File: config.mk
export PLATFORM = asap7
export DESIGN_NAME = car_sequencer
export DESIGN_NICKNAME = d
export VERILOG_FILES = /design/src/rtl/car_sequencer.sv
export SDC_FILE = /design/constraint.sdc
export NUM_CORES = 1
export LEC_CHECK = 0
export BUFFER_PORTS_ARGS = -buffer_cell BUFx4_ASAP7_75t_R
export CORE_MARGIN = 1.2
export CORE_UTILIZATION = 45
export CORNER = WC
export CTS_CLUSTER_DIAMETER = 30
export DETAILED_ROUTE_END_ITERATION = 10
export PLACE_DENSITY = 0.7
export SLEW_MARGIN = 10
export SYNTH_ARGS = -nofsm -noshare
export SYNTH_HDL_FRONTEND = slang
export SYNTH_SLANG_ARGS = --single-unit
File: constraint.sdc
# times in ps, capacitances in fF
create_clock -name clk -period 920 [get_ports clk]
set_input_delay 138 -clock clk [delete_from_list [all_inputs] [get_ports clk]]
set_output_delay 138 -clock clk [all_outputs]
set_load 5 [all_outputs]
File: src/rtl/car_sequencer.sv
// car_sequencer: control address register (CAR) microsequencer.
// Holds the control-store address and steps through microcode under
// control of the current microword's sequencing field. It also admits
// interrupts only at instruction boundaries.
//
// Build option: CARSEQ_ILLEGAL_TRAP_EN
//   defined   - an undefined instruction (car_in == 0) pulses illegal_op
//               and enters microcode at CAR_INT0.
//   undefined - an undefined instruction retires as a NOP.
//
// Ports:
//   clk, rst     system clock, async active-high reset
//   car_in       decoded microsequence index (0 = undefined instruction)
//   uc_seq       sequencing field: 00 NEXT, 01 DISPATCH, 10 FETCH, 11 HOLD
//   stall        memory wait; freezes all state and masks pulses
//   irq, gie     level interrupt request and global enable
//   car          registered control-store address
//   ir_load      instruction register load strobe
//   int_ack      interrupt acknowledge pulse
//   illegal_op   undefined-instruction pulse (trap build only)
//   retire       instruction-complete pulse
//   seq_err      sticky sequencing-error flag
//   retired_cnt  wrapping count of retired instructions
//
// state      | meaning
// -----------+-------------------------------------------------------
// S_FETCH    | car at fetch word; load IR or take a pending interrupt
// S_DISPATCH | IW settling through decoder; jump to its microsequence
// S_EXEC     | run microcode as directed by uc_seq
// S_INT      | acknowledge interrupt; jump to interrupt-entry microcode

module car_sequencer #(
    parameter int                     CAR_BITS  = 6,
    parameter logic [CAR_BITS-1:0]    CAR_FETCH = '0,
    parameter logic [CAR_BITS-1:0]    CAR_INT0  = CAR_BITS'(6'h3C)
) (
    input  logic                clk,
    input  logic                rst,
    input  logic [CAR_BITS-1:0] car_in,
    input  logic [1:0]          uc_seq,
    input  logic                stall,
    input  logic                irq,
    input  logic                gie,
    output logic [CAR_BITS-1:0] car,
    output logic                ir_load,
    output logic                int_ack,
    output logic                illegal_op,
    output logic                retire,
    output logic                seq_err,
    output logic [15:0]         retired_cnt
);

    typedef enum logic [1:0] {
        S_FETCH    = 2'd0,
        S_DISPATCH = 2'd1,
        S_EXEC     = 2'd2,
        S_INT      = 2'd3
    } state_t;

    localparam logic [1:0] SEQ_NEXT     = 2'b00;
    localparam logic [1:0] SEQ_DISPATCH = 2'b01;
    localparam logic [1:0] SEQ_FETCH    = 2'b10;
    localparam logic [1:0] SEQ_HOLD     = 2'b11;

    state_t              state, state_nxt;
    logic [CAR_BITS-1:0] car_nxt;
    logic                err_nxt;
    logic                ir_load_c, int_ack_c, retire_c;
    logic                live;
`ifdef CARSEQ_ILLEGAL_TRAP_EN
    logic                illegal_c;
`endif

    assign live = ~stall & ~rst;

    always_comb begin
        state_nxt = state;
        car_nxt   = car;
        err_nxt   = seq_err;
        ir_load_c = 1'b0;
        int_ack_c = 1'b0;
        retire_c  = 1'b0;
`ifdef CARSEQ_ILLEGAL_TRAP_EN
        illegal_c = 1'b0;
`endif
        case (state)
            S_FETCH: begin
                // Interrupts are only taken here, so a sequence is never split.
                if (irq && gie) begin
                    state_nxt = S_INT;
                end else begin
                    ir_load_c = 1'b1;
                    state_nxt = S_DISPATCH;
                end
            end
            S_DISPATCH: begin
                if (car_in != '0) begin
                    car_nxt   = car_in;
                    state_nxt = S_EXEC;
                end else begin
`ifdef CARSEQ_ILLEGAL_TRAP_EN
                    illegal_c = 1'b1;
                    car_nxt   = CAR_INT0;
                    state_nxt = S_EXEC;
`else
                    retire_c  = 1'b1;
                    car_nxt   = CAR_FETCH;
                    state_nxt = S_FETCH;
`endif
                end
            end
            S_EXEC: begin
                case (uc_seq)
                    SEQ_NEXT: begin
                        // Running off the end of the control store aborts
                        // the instruction without retiring it.
                        if (&car) begin
                            car_nxt   = CAR_FETCH;
                            state_nxt = S_FETCH;
                            err_nxt   = 1'b1;
                        end else begin
                            car_nxt = car + 1'b1;
                        end
                    end
                    SEQ_FETCH: begin
                        retire_c  = 1'b1;
                        car_nxt   = CAR_FETCH;
                        state_nxt = S_FETCH;
                    end
                    SEQ_DISPATCH: begin
                        retire_c  = 1'b1;
                        car_nxt   = CAR_FETCH;
                        state_nxt = S_FETCH;
                        err_nxt   = 1'b1;
                    end
                    SEQ_HOLD: ;
                    default: ;
                endcase
            end
            S_INT: begin
                int_ack_c = 1'b1;
                car_nxt   = CAR_INT0;
                state_nxt = S_EXEC;
            end
            default: begin
                car_nxt   = CAR_FETCH;
                state_nxt = S_FETCH;
            end
        endcase
    end

    always_ff @(posedge clk or posedge rst) begin
        if (rst) begin
            state       <= S_FETCH;
            car         <= CAR_FETCH;
            seq_err     <= 1'b0;
            retired_cnt <= 16'h0000;
        end else if (!stall) begin
            state   <= state_nxt;
            car     <= car_nxt;
            seq_err <= err_nxt;
            if (retire_c) begin
                retired_cnt <= retired_cnt + 16'd1;
            end
        end
    end

    assign ir_load = ir_load_c & live;
    assign int_ack = int_ack_c & live;
    assign retire  = retire_c  & live;
`ifdef CARSEQ_ILLEGAL_TRAP_EN
    assign illegal_op = illegal_c & live;
`else
    assign illegal_op = 1'b0;
`endif

endmodule
* Word level (Yosys, flattened, before mapping)
Cells that the tools add are included.
Storage, ports and cells: input bits 13, register bits after elaboration 25, output and inout bits 27, memory bits (writable) 0, latch bits 0, bits in read-only memories 0, logic and storage cells 49, memories kept 0
Operators by class: magnitude comparators 0, multiplexer cells 17, bitwise operators 6, $mul 0, shift-type cells 0, reductions and logical operators 12, add/subtract/negate cells 2, divide/modulo/power cells 0, equal/unequal tests 8
Operators by type and width (count):
- 6-bit one-hot mux with 3 select lines | 1
- 16-bit by 1-bit adder with 16-bit output, second input constant | 1
- 6-bit two-way mux | 2
- 6-bit one-hot mux with 2 select lines | 1
- 2-bit one-hot mux with 4 select lines | 1
- 6-bit by 1-bit adder with 6-bit output, second input constant | 1
- 2-bit equality test, second input constant | 3
- 1-bit two-way mux | 6
- 2-bit two-way mux | 3
- 3-bit inequality test, second input constant | 2
- 3-bit AND reduction | 2
- 6-bit AND reduction | 1
- 6-bit nonzero test | 1
- 1-bit bitwise AND | 4
- 2-bit by 1-bit equality test with 1-bit output, second input constant | 2
- 2-bit zero test | 2
- 1-bit one-hot mux with 2 select lines | 2
- 2-bit one-hot mux with 2 select lines | 1
- 4-bit AND reduction | 1
- 3-bit nonzero test | 1
- 2-bit inequality test, second input constant | 1
- 1-bit NOT | 2
- 2-bit AND reduction | 1
- 2-bit nonzero test | 1
- 2 further kinds | 2

* Logic depth before layout (Yosys ltp)
Gate-level depths: netlist (run 1).
depth after elaboration 5, depth in mapped cells 7, gate-level depth less buffers 5

* Worst setup path before layout (run 1)
OpenSTA, ideal clock, no wires.
path type input -> output, start input car_in[0], end output retire, stages 5, setup slack 375.2 ps, arrival 406.8 ps, data required time 782.0 ps, path through OR4x1 -> OR5x1 -> AO21x1 -> BUFx6f -> NOR2x1
On the way: word-level cells in the longest chain between the ends 4
RTL lines:
- from (decl) | line 39 | input logic [CAR_BITS-1:0] car_in,
- 6-bit nonzero test | line 97 | if (car_in != '0) begin
- 1-bit two-way mux | line 97
- 1-bit one-hot mux with 2 select lines | line 86 | case (state)
- 1-bit bitwise AND | line 170 | assign retire = retire_c & live;
- to (decl) | line 48 | output logic retire,
Every way passes these cells.

* Worst setup path in the final report (run 1)
start register state[1], end output retire
On the way: word-level cells in the longest chain between the ends 3, elaborated cells on any way between the ends 4, those cells by class eq/ne: 2; mux: 1; bitwise: 1
RTL lines:
- from (decl) | line 65 | state_t state, state_nxt;
- from (signal assigned) | line 159 | state <= state_nxt;
- 2-bit equality test / 2-bit by 1-bit equality test with 1-bit output (equally long branches) | line 86
- 1-bit one-hot mux with 2 select lines (*) | line 86
- 1-bit bitwise AND (*) | line 170
Every way passes the cells marked *; elsewhere a longest branch is shown, timed or not.

==> results by group, run 1 <==
STA
  • Final Hold Fails: 0
  • Post-route worst setup slack: 228 ps
  • Slew Viols, Final: 0
  • Final setup vio count: 0
  • Hold_ws: 81.4 ps
  • Max-Slew Margin vs Limit: 0.469
  • Tcrit/Tclk final: 0.752
  • Setup Skew: 6.77 ps
  • RSZ-0062 raised after global routing: no
  • Post-layout min period: 692 ps
  • Setup TNS Final: 0 ps
  • Worst-Margin Slew: 170 ps
  • Fmax: 1450 MHz

Run
  • Number of max-cap violations: 0

Floorplan
  • Row count: 25
  • Core footprint: 46.7 um^2
  • Die ar.: 87.6 um^2
  • Starting Density: 0.467
  • Die Wd: 9.36 um
  • Boundary Pins: 40
  • Die height: 9.36 um

Min path
  • HP Start: seq_err
  • Hold path cells: 1
  • Hold Path Class: register to register
  • Hold Crit Endpoint: seq_err

Clocking
  • Setup Fix Bufs, Post-CTS: 0
  • Cts repair resizes: 0
  • CTS tree: built
  • CTS buffer count: 3
  • CTS Hold Bufs: 0
  • Clock transition at the registers of the reported paths: 63 ps
  • Worst skew pair latency: 73 ps
  • CTS Sinks: 25
  • CTS Buffer Depth: 2
  • Clk root buf: BUFx2
  • H-tree levels: 1

Setup path
  • R2R setup slack: 375 ps
  • Data arrival time of the critical path: 554 ps
  • Crit-path cells: INVx1 > OR5x1 > AO21x1 > NOR2x1 > BUFx4
  • CP max stage cell: DFFASRHQNx1
  • Number of cells on the worst reg-to-reg path: 5
  • Critical Path Start Type: register
  • CP max stage delay: 161 ps
  • Critical Path Fanout Max: 15
  • Critical path type: register to output port
  • Worst EP required: 782 ps
  • Reg2reg end: retired_cnt[4]
  • CP endpoint kind: output port
  • Reg2reg start: state[1]

Logic synthesis
  • Largest family of logic cells by synthesized area: simple AND/OR/NAND/NOR gates
  • Simple-gate share of the synthesized area: 0.204
  • Post-Syn Area: 21.8 um^2
  • Compound-cell area share of the yosys netlist: 0.178
  • Distinct cell type count after synthesis: 29
  • Adder-cell area share of the yosys netlist: 0
  • Post-synthesis sequential area ratio: 0.435
  • Yosys top cell by area: DFFASRHQNx1
  • Most frequently used flop master after synthesis: DFFASRHQNx1
  • Mapped Avg Cell Area: 0.138 um^2
  • Post-synth top area share: 0.435
  • Cells after Synth: 158
  • XOR/XNOR share of the synthesized area: 0.0970
  • Register bit total from synthesis: 25
  • Asr flop ratio synth: 1.00
  • Syn. warnings: 1
  • Synth area leaders: DFFASRHQNx1 43%, XNOR2x2 8.1%, INVx1 6.2%, AO21x1 6.0%, OR4x1 3.7%

Global routing
  • Largest net degree at the start of global routing: 26
  • Vias in the first global route: 1619
  • First-pass GRT wire length: 727 um
  • Congestion Overflow GR: 0
  • GRT Util Overall: 0.0627

Pwr
  • Combinational power share: 0.506
  • Maximum vdd drop: 0.000804 V
  • Share of power burned in registers: 0.396
  • Clock power share: 0.097
  • Power density cells: 3920 nW/um^2
  • Int Pwr: 0.0627 mW
  • Pleak: 267 nW
  • Psw: 0.0472 mW
  • Sw frac: 0.428

Placed design
  • # port buffers: 38
  • DPL Wire Length: 339 um
  • Routability cong.: 0.531
  • DP Worst Slack: 301 ps

Route
  • Via density: 6.15
  • Router iterations before antenna repair: 2
  • Routed len/inst: 1.56 um
  • Iter 0 DRT Violations: 56
  • Vias: 1660
  • Final ANT Viol Nets: 0
  • Post-Route WL: 422 um
  • Remaining DRCs: 0

Layout
  • Layout Area Growth over Synthesis: 29.0%
  • Antenna cells: 0
  • Ratio of cells with drive above 1 in the final layout: 0.327
  • NumNets Final: 234

Run status
  • Status: finished, final reports clean
-- stage by stage --
step | total power, mW | instances | area, um^2 | util
floorplan | 0.0844 | 182 | 22.8 | -
global placement | 0.0996 | 266 | 27.8 | 0.596
detailed placement | 0.100 | 266 | 27.8 | 0.596
CTS | 0.111 | 270 | 28.1 | 0.603
global route | 0.115 | 270 | 28.1 | 0.603
finish | 0.110 | 270 | 28.1 | 0.603
-- how the worst max path moves through the flow --
stage | start | endpoint | cells after the start
after global placement | car_in[0] | retire | 6
after detailed placement | car_in[0] | retire | 6
after global routing | state[1] | retire | 5
final | state[1] | retire | 5
after CTS | state[1] | retire | 5
after floorplan | car_in[0] | retire | 5
-- power by group through the flow --
| stage | logic (mW) | registers [mW] | clock network (mW) |
|---|---|---|---|
| final | 0.0558 | 0.0436 | 0.0107 |
| after global routing | 0.0585 | 0.0445 | 0.0116 |
| after global placement | 0.0555 | 0.0441 | 0 |
| after detailed placement | 0.0559 | 0.0443 | 0 |
| after CTS | 0.0561 | 0.0435 | 0.0110 |
| after floorplan | 0.0440 | 0.0404 | 0 |
-- kinds of logic (layout without fill, tap and decap cells) --
group | Yosys count | count (layout)
simple gates | 47 | 47
buf+inv | 36 | 74
compound gates | 35 | 35
flops | 25 | 25
xor+xnor | 13 | 13
other cells | 2 | 26
-- worst max-delay path: cells and delay by family (launching register included) --
family | cells | cell delay, ps
AO/OA/AOI/OAI | 1 | 78
flip-flops | 1 | 161
buffers and inverters | 2 | 111
AND/OR/NAND/NOR | 2 | 126
-- metal layers --
metal  share of wire  up-vias  GRT usage  wire, um
M3              0.48      101      0.123       202
M2              0.39      905      0.137       165
M5             0.043        0     0.0243        18
M4             0.085       25     0.0219        36
M6                 0        0          0         0
M7                 0        -          0         0
M1                 -      629          -         -
-- area by class of cell --
cell class / instances / area (um^2)
fill: 265 / 18.5
inverter: 31 / 1.36
timing repair buffer: 39 / 3.95
clock buffer: 4 / 0.292
tap: 50 / 1.46
multi-input combinational: 95 / 10.4
tie: 26 / 1.14
sequential: 25 / 9.48
-- sequential cells by signal, summed over array words and instances (netlist names) --
signal       cells
car              6
state            2
seq_err          1
retired_cnt     16
-- cells in the final DEF (no fill, tap or decap), types with 7 or more instances in the layout --
cell type,instances
BUFx4,38
INVx1,31
DFFASRHQNx1,25
TIEHIx1,25
AO21x1,15
XNOR2x2,11
OR4x1,8
NOR2x1,8
OR3x1,7
-- synthesized netlist by cell type (2+ instances only) --
library cell   n
OA21x2         5
OR4x1          8
AND3x1         3
XNOR2x1        2
OR5x1          4
AO22x1         4
NAND2x1        3
XNOR2x2       11
DFFASRHQNx1   25
AND2x2         5
AO21x1        15
NOR2x1         8
AO32x1         2
OAI21x1        3
OR2x2          5
AND5x1         2
INVx1         31
AO221x1        2
BUFx2          4
OR3x1          7
No activity file was read; power rests on OpenSTA's default activity.
==> run 2, diff against run 1 <==
ABC_AREA = 1   (was default)
PLACE_DENSITY = 0.68   (was 0.7)
clock period = 648 ps   (was 920 ps; I/O delays follow)
==> results by group, run 2 <==
Run status
  • Status: finished, final reports clean

Logic synthesis
  • Yosys top cell by area: DFFASRHQNx1
  • Distinct cell type count after synthesis: 26
  • Post-Syn Area: 27.4 um^2
  • Post-synthesis sequential area ratio: 0.346
  • Post-synth top area share: 0.346
  • Compound-cell area share of the yosys netlist: 0.160
  • Syn. warnings: 1
  • Mapped Avg Cell Area: 0.131 um^2
  • XOR/XNOR share of the synthesized area: 0.105
  • Most common cell in the synthesized netlist: NAND2x1
  • Register bit total from synthesis: 25
  • Post-synth top cells: 32 x NAND2x1, 27 x INVx1, 26 x NOR2x1
  • Simple-gate share of the synthesized area: 0.293
  • Adder-cell area share of the yosys netlist: 0
  • Largest family of logic cells by synthesized area: simple AND/OR/NAND/NOR gates
  • Asr flop ratio synth: 1.00
  • Most frequently used flop master after synthesis: DFFASRHQNx1
  • Synth area leaders: DFFASRHQNx1 35%, XOR2x2 11%, NAND2x1 10%, NOR2x1 8.3%, OAI21x1 7.7%
  • Cells after Synth: 210

Setup path
  • Critical Path Fanout Max: 11
  • CP endpoint kind: output port
  • R2R setup slack: 155 ps
  • Reg2reg start: state[1]
  • CP max stage delay: 176 ps
  • Critical Path Start Type: register
  • CP max stage cell: DFFASRHQNx1
  • Worst EP required: 551 ps
  • Reg2reg end: retired_cnt[14]
  • Number of cells on the worst reg-to-reg path: 8
  • Critical path type: register to output port
  • Crit-path cells: INVx8 > NAND2x2 > OR3x1 > AOI21x1 > AND2x2 > BUFx4
  • Data arrival time of the critical path: 466 ps

Layout
  • Ratio of cells with drive above 1 in the final layout: 0.305
  • Commonest cells after routing, fill and taps aside: 38 x BUFx4, 32 x NAND2x1, 27 x INVx1
  • NumNets Final: 286
  • Max reg flops: 16
  • Antenna cells: 0
  • Commonest non-fill, non-tap cell in the layout: BUFx4
  • Layout Area Growth over Synthesis: 22.9%
  • Finished Core Util: 0.577
  • Biggest regs: retired_cnt: 16 flops, car: 6 flops, state: 2 flops
  • Largest Register: retired_cnt

Global routing
  • Congestion Overflow GR: 0
  • Largest net degree at the start of global routing: 20
  • Vias in the first global route: 1817
  • GRT Util Overall: 0.0571
  • First-pass GRT wire length: 762 um

Min path
  • Hold Path Class: primary input to async pin

STA
  • Setup TNS Final: 0 ps
  • Tcrit/Tclk final: 0.869
  • Setup Skew: 12.0 ps
  • Worst-Margin Slew: 188 ps
  • Slew Viols, Final: 0
  • Final setup vio count: 0
  • Fmax: 1780 MHz
  • Final Hold Fails: 0
  • Max-Slew Margin vs Limit: 0.412
  • Post-layout min period: 563 ps
  • RSZ-0062 raised after global routing: no

Clocking
  • CTS Hold Bufs: 0
  • CTS Sinks: 25
  • Clk root buf: BUFx2
  • Cts repair resizes: 0
  • H-tree levels: 1
  • CTS Buffer Depth: 2
  • CTS tree: built
  • CTS buffer count: 3
  • Worst skew pair latency: 78 ps
  • Clock transition at the registers of the reported paths: 75 ps
  • Setup Fix Bufs, Post-CTS: 0

Route
  • Router iterations before antenna repair: 2
  • Iter 0 DRT Violations: 32
  • Final ANT Viol Nets: 0
  • Post-Route WL: 457 um
  • Routed len/inst: 1.39 um
  • Remaining DRCs: 0
  • Vias: 1828
  • Via density: 5.57

Floorplan
  • Boundary Pins: 40
  • Row count: 28
  • Die Wd: 10.2 um
  • Core footprint: 58.4 um^2
  • Die ar.: 104 um^2
  • Die height: 10.2 um
  • Starting Density: 0.470

Placed design
  • # port buffers: 38
  • Routability cong.: 0.539
  • DPL Wire Length: 375 um

Pwr
  • Pleak: 354 nW
  • Maximum vdd drop: 0.00132 V
  • Power density cells: 6960 nW/um^2

Run
  • Number of max-cap violations: 0
## run 2: cell count changes in the layout (fill, tap and decap cells not counted), sizes merged, moves of 5 or more
cell | before | now
OR2 | 5 | 0
XOR2 | 0 | 18
NAND3 | 0 | 5
XNOR2 | 13 | 0
AND2 | 5 | 10
NOR2 | 8 | 27
OAI21 | 3 | 18
NAND2 | 3 | 34
AOI21 | 1 | 6
OR4 | 9 | 0
## run 2: metrics by stage
step / total power [mW] / cell area [um^2] / hold slack, ps / setup WS (ps) / instances
after detailed placement: 0.217 / 33.3 / 80.8 / 160 / 324
after global routing: 0.244 / 33.7 / 41.4 / 61.3 / 328
after floorplan: 0.184 / 28.5 / 77.6 / 184 / 234
after global placement: 0.215 / 33.3 / 81.9 / 167 / 324
after CTS: 0.236 / 33.7 / 43.6 / 81.7 / 328
final: 0.234 / 33.7 / 41.1 / 85.0 / 328
## run 2: final cells by class
| type | instances | area, um^2 |
|---|---|---|
| Timing Repair Buffer | 41 | 4.10 |
| Clock buffer | 4 | 0.423 |
| Fill cell | 336 | 24.7 |
| Sequential cell | 25 | 9.48 |
| Tap cell | 56 | 1.63 |
| Inverter | 33 | 1.62 |
| Tie cell | 26 | 1.14 |
| Multi-Input combinational cell | 143 | 15.3 |
## run 2: logic make-up after synthesis
| group | Yosys count |
|---|---|
| XOR/XNOR | 18 |
| AND/OR/NAND/NOR | 85 |
| buffers and inverters | 40 |
| flip-flops | 25 |
| other | 2 |
| AO/OA/AOI/OAI | 40 |
## run 2: power by group
part / switching, mW / internal, mW
Clock: 0.0113 / 0.00884
Combinational: 0.0770 / 0.0632
Sequential: 0.0191 / 0.0545
Total: 0.107 / 0.127
## run 2: how the worst max path moves through the flow
stage | slack, ps | startpoint | to | depth (start not counted)
global route | 61 | state[1] | retire | 6
finish | 85 | state[1] | retire | 6
detailed placement | 160 | state[1] | retired_cnt[14] | 8
global placement | 167 | state[1] | retired_cnt[14] | 8
CTS | 82 | state[1] | retire | 6
floorplan | 184 | state[1] | retire | 6
## run 2: critical path, delay by kind of cell (launching register included)
family                 cells  cell delay [ps]
flip-flops                 1              176
buffers and inverters      2               73
AO/OA/AOI/OAI              1               24
AND/OR/NAND/NOR            3              117
## run 2: layer usage
metal / vias up / global-route usage / routed length, um
M7: - / 0 / 0
M6: 0 / 0 / 0
M5: 0 / 0.0232 / 25
M4: 28 / 0.0235 / 43
M3: 70 / 0.110 / 212
M2: 985 / 0.123 / 176
M1: 745 / - / -
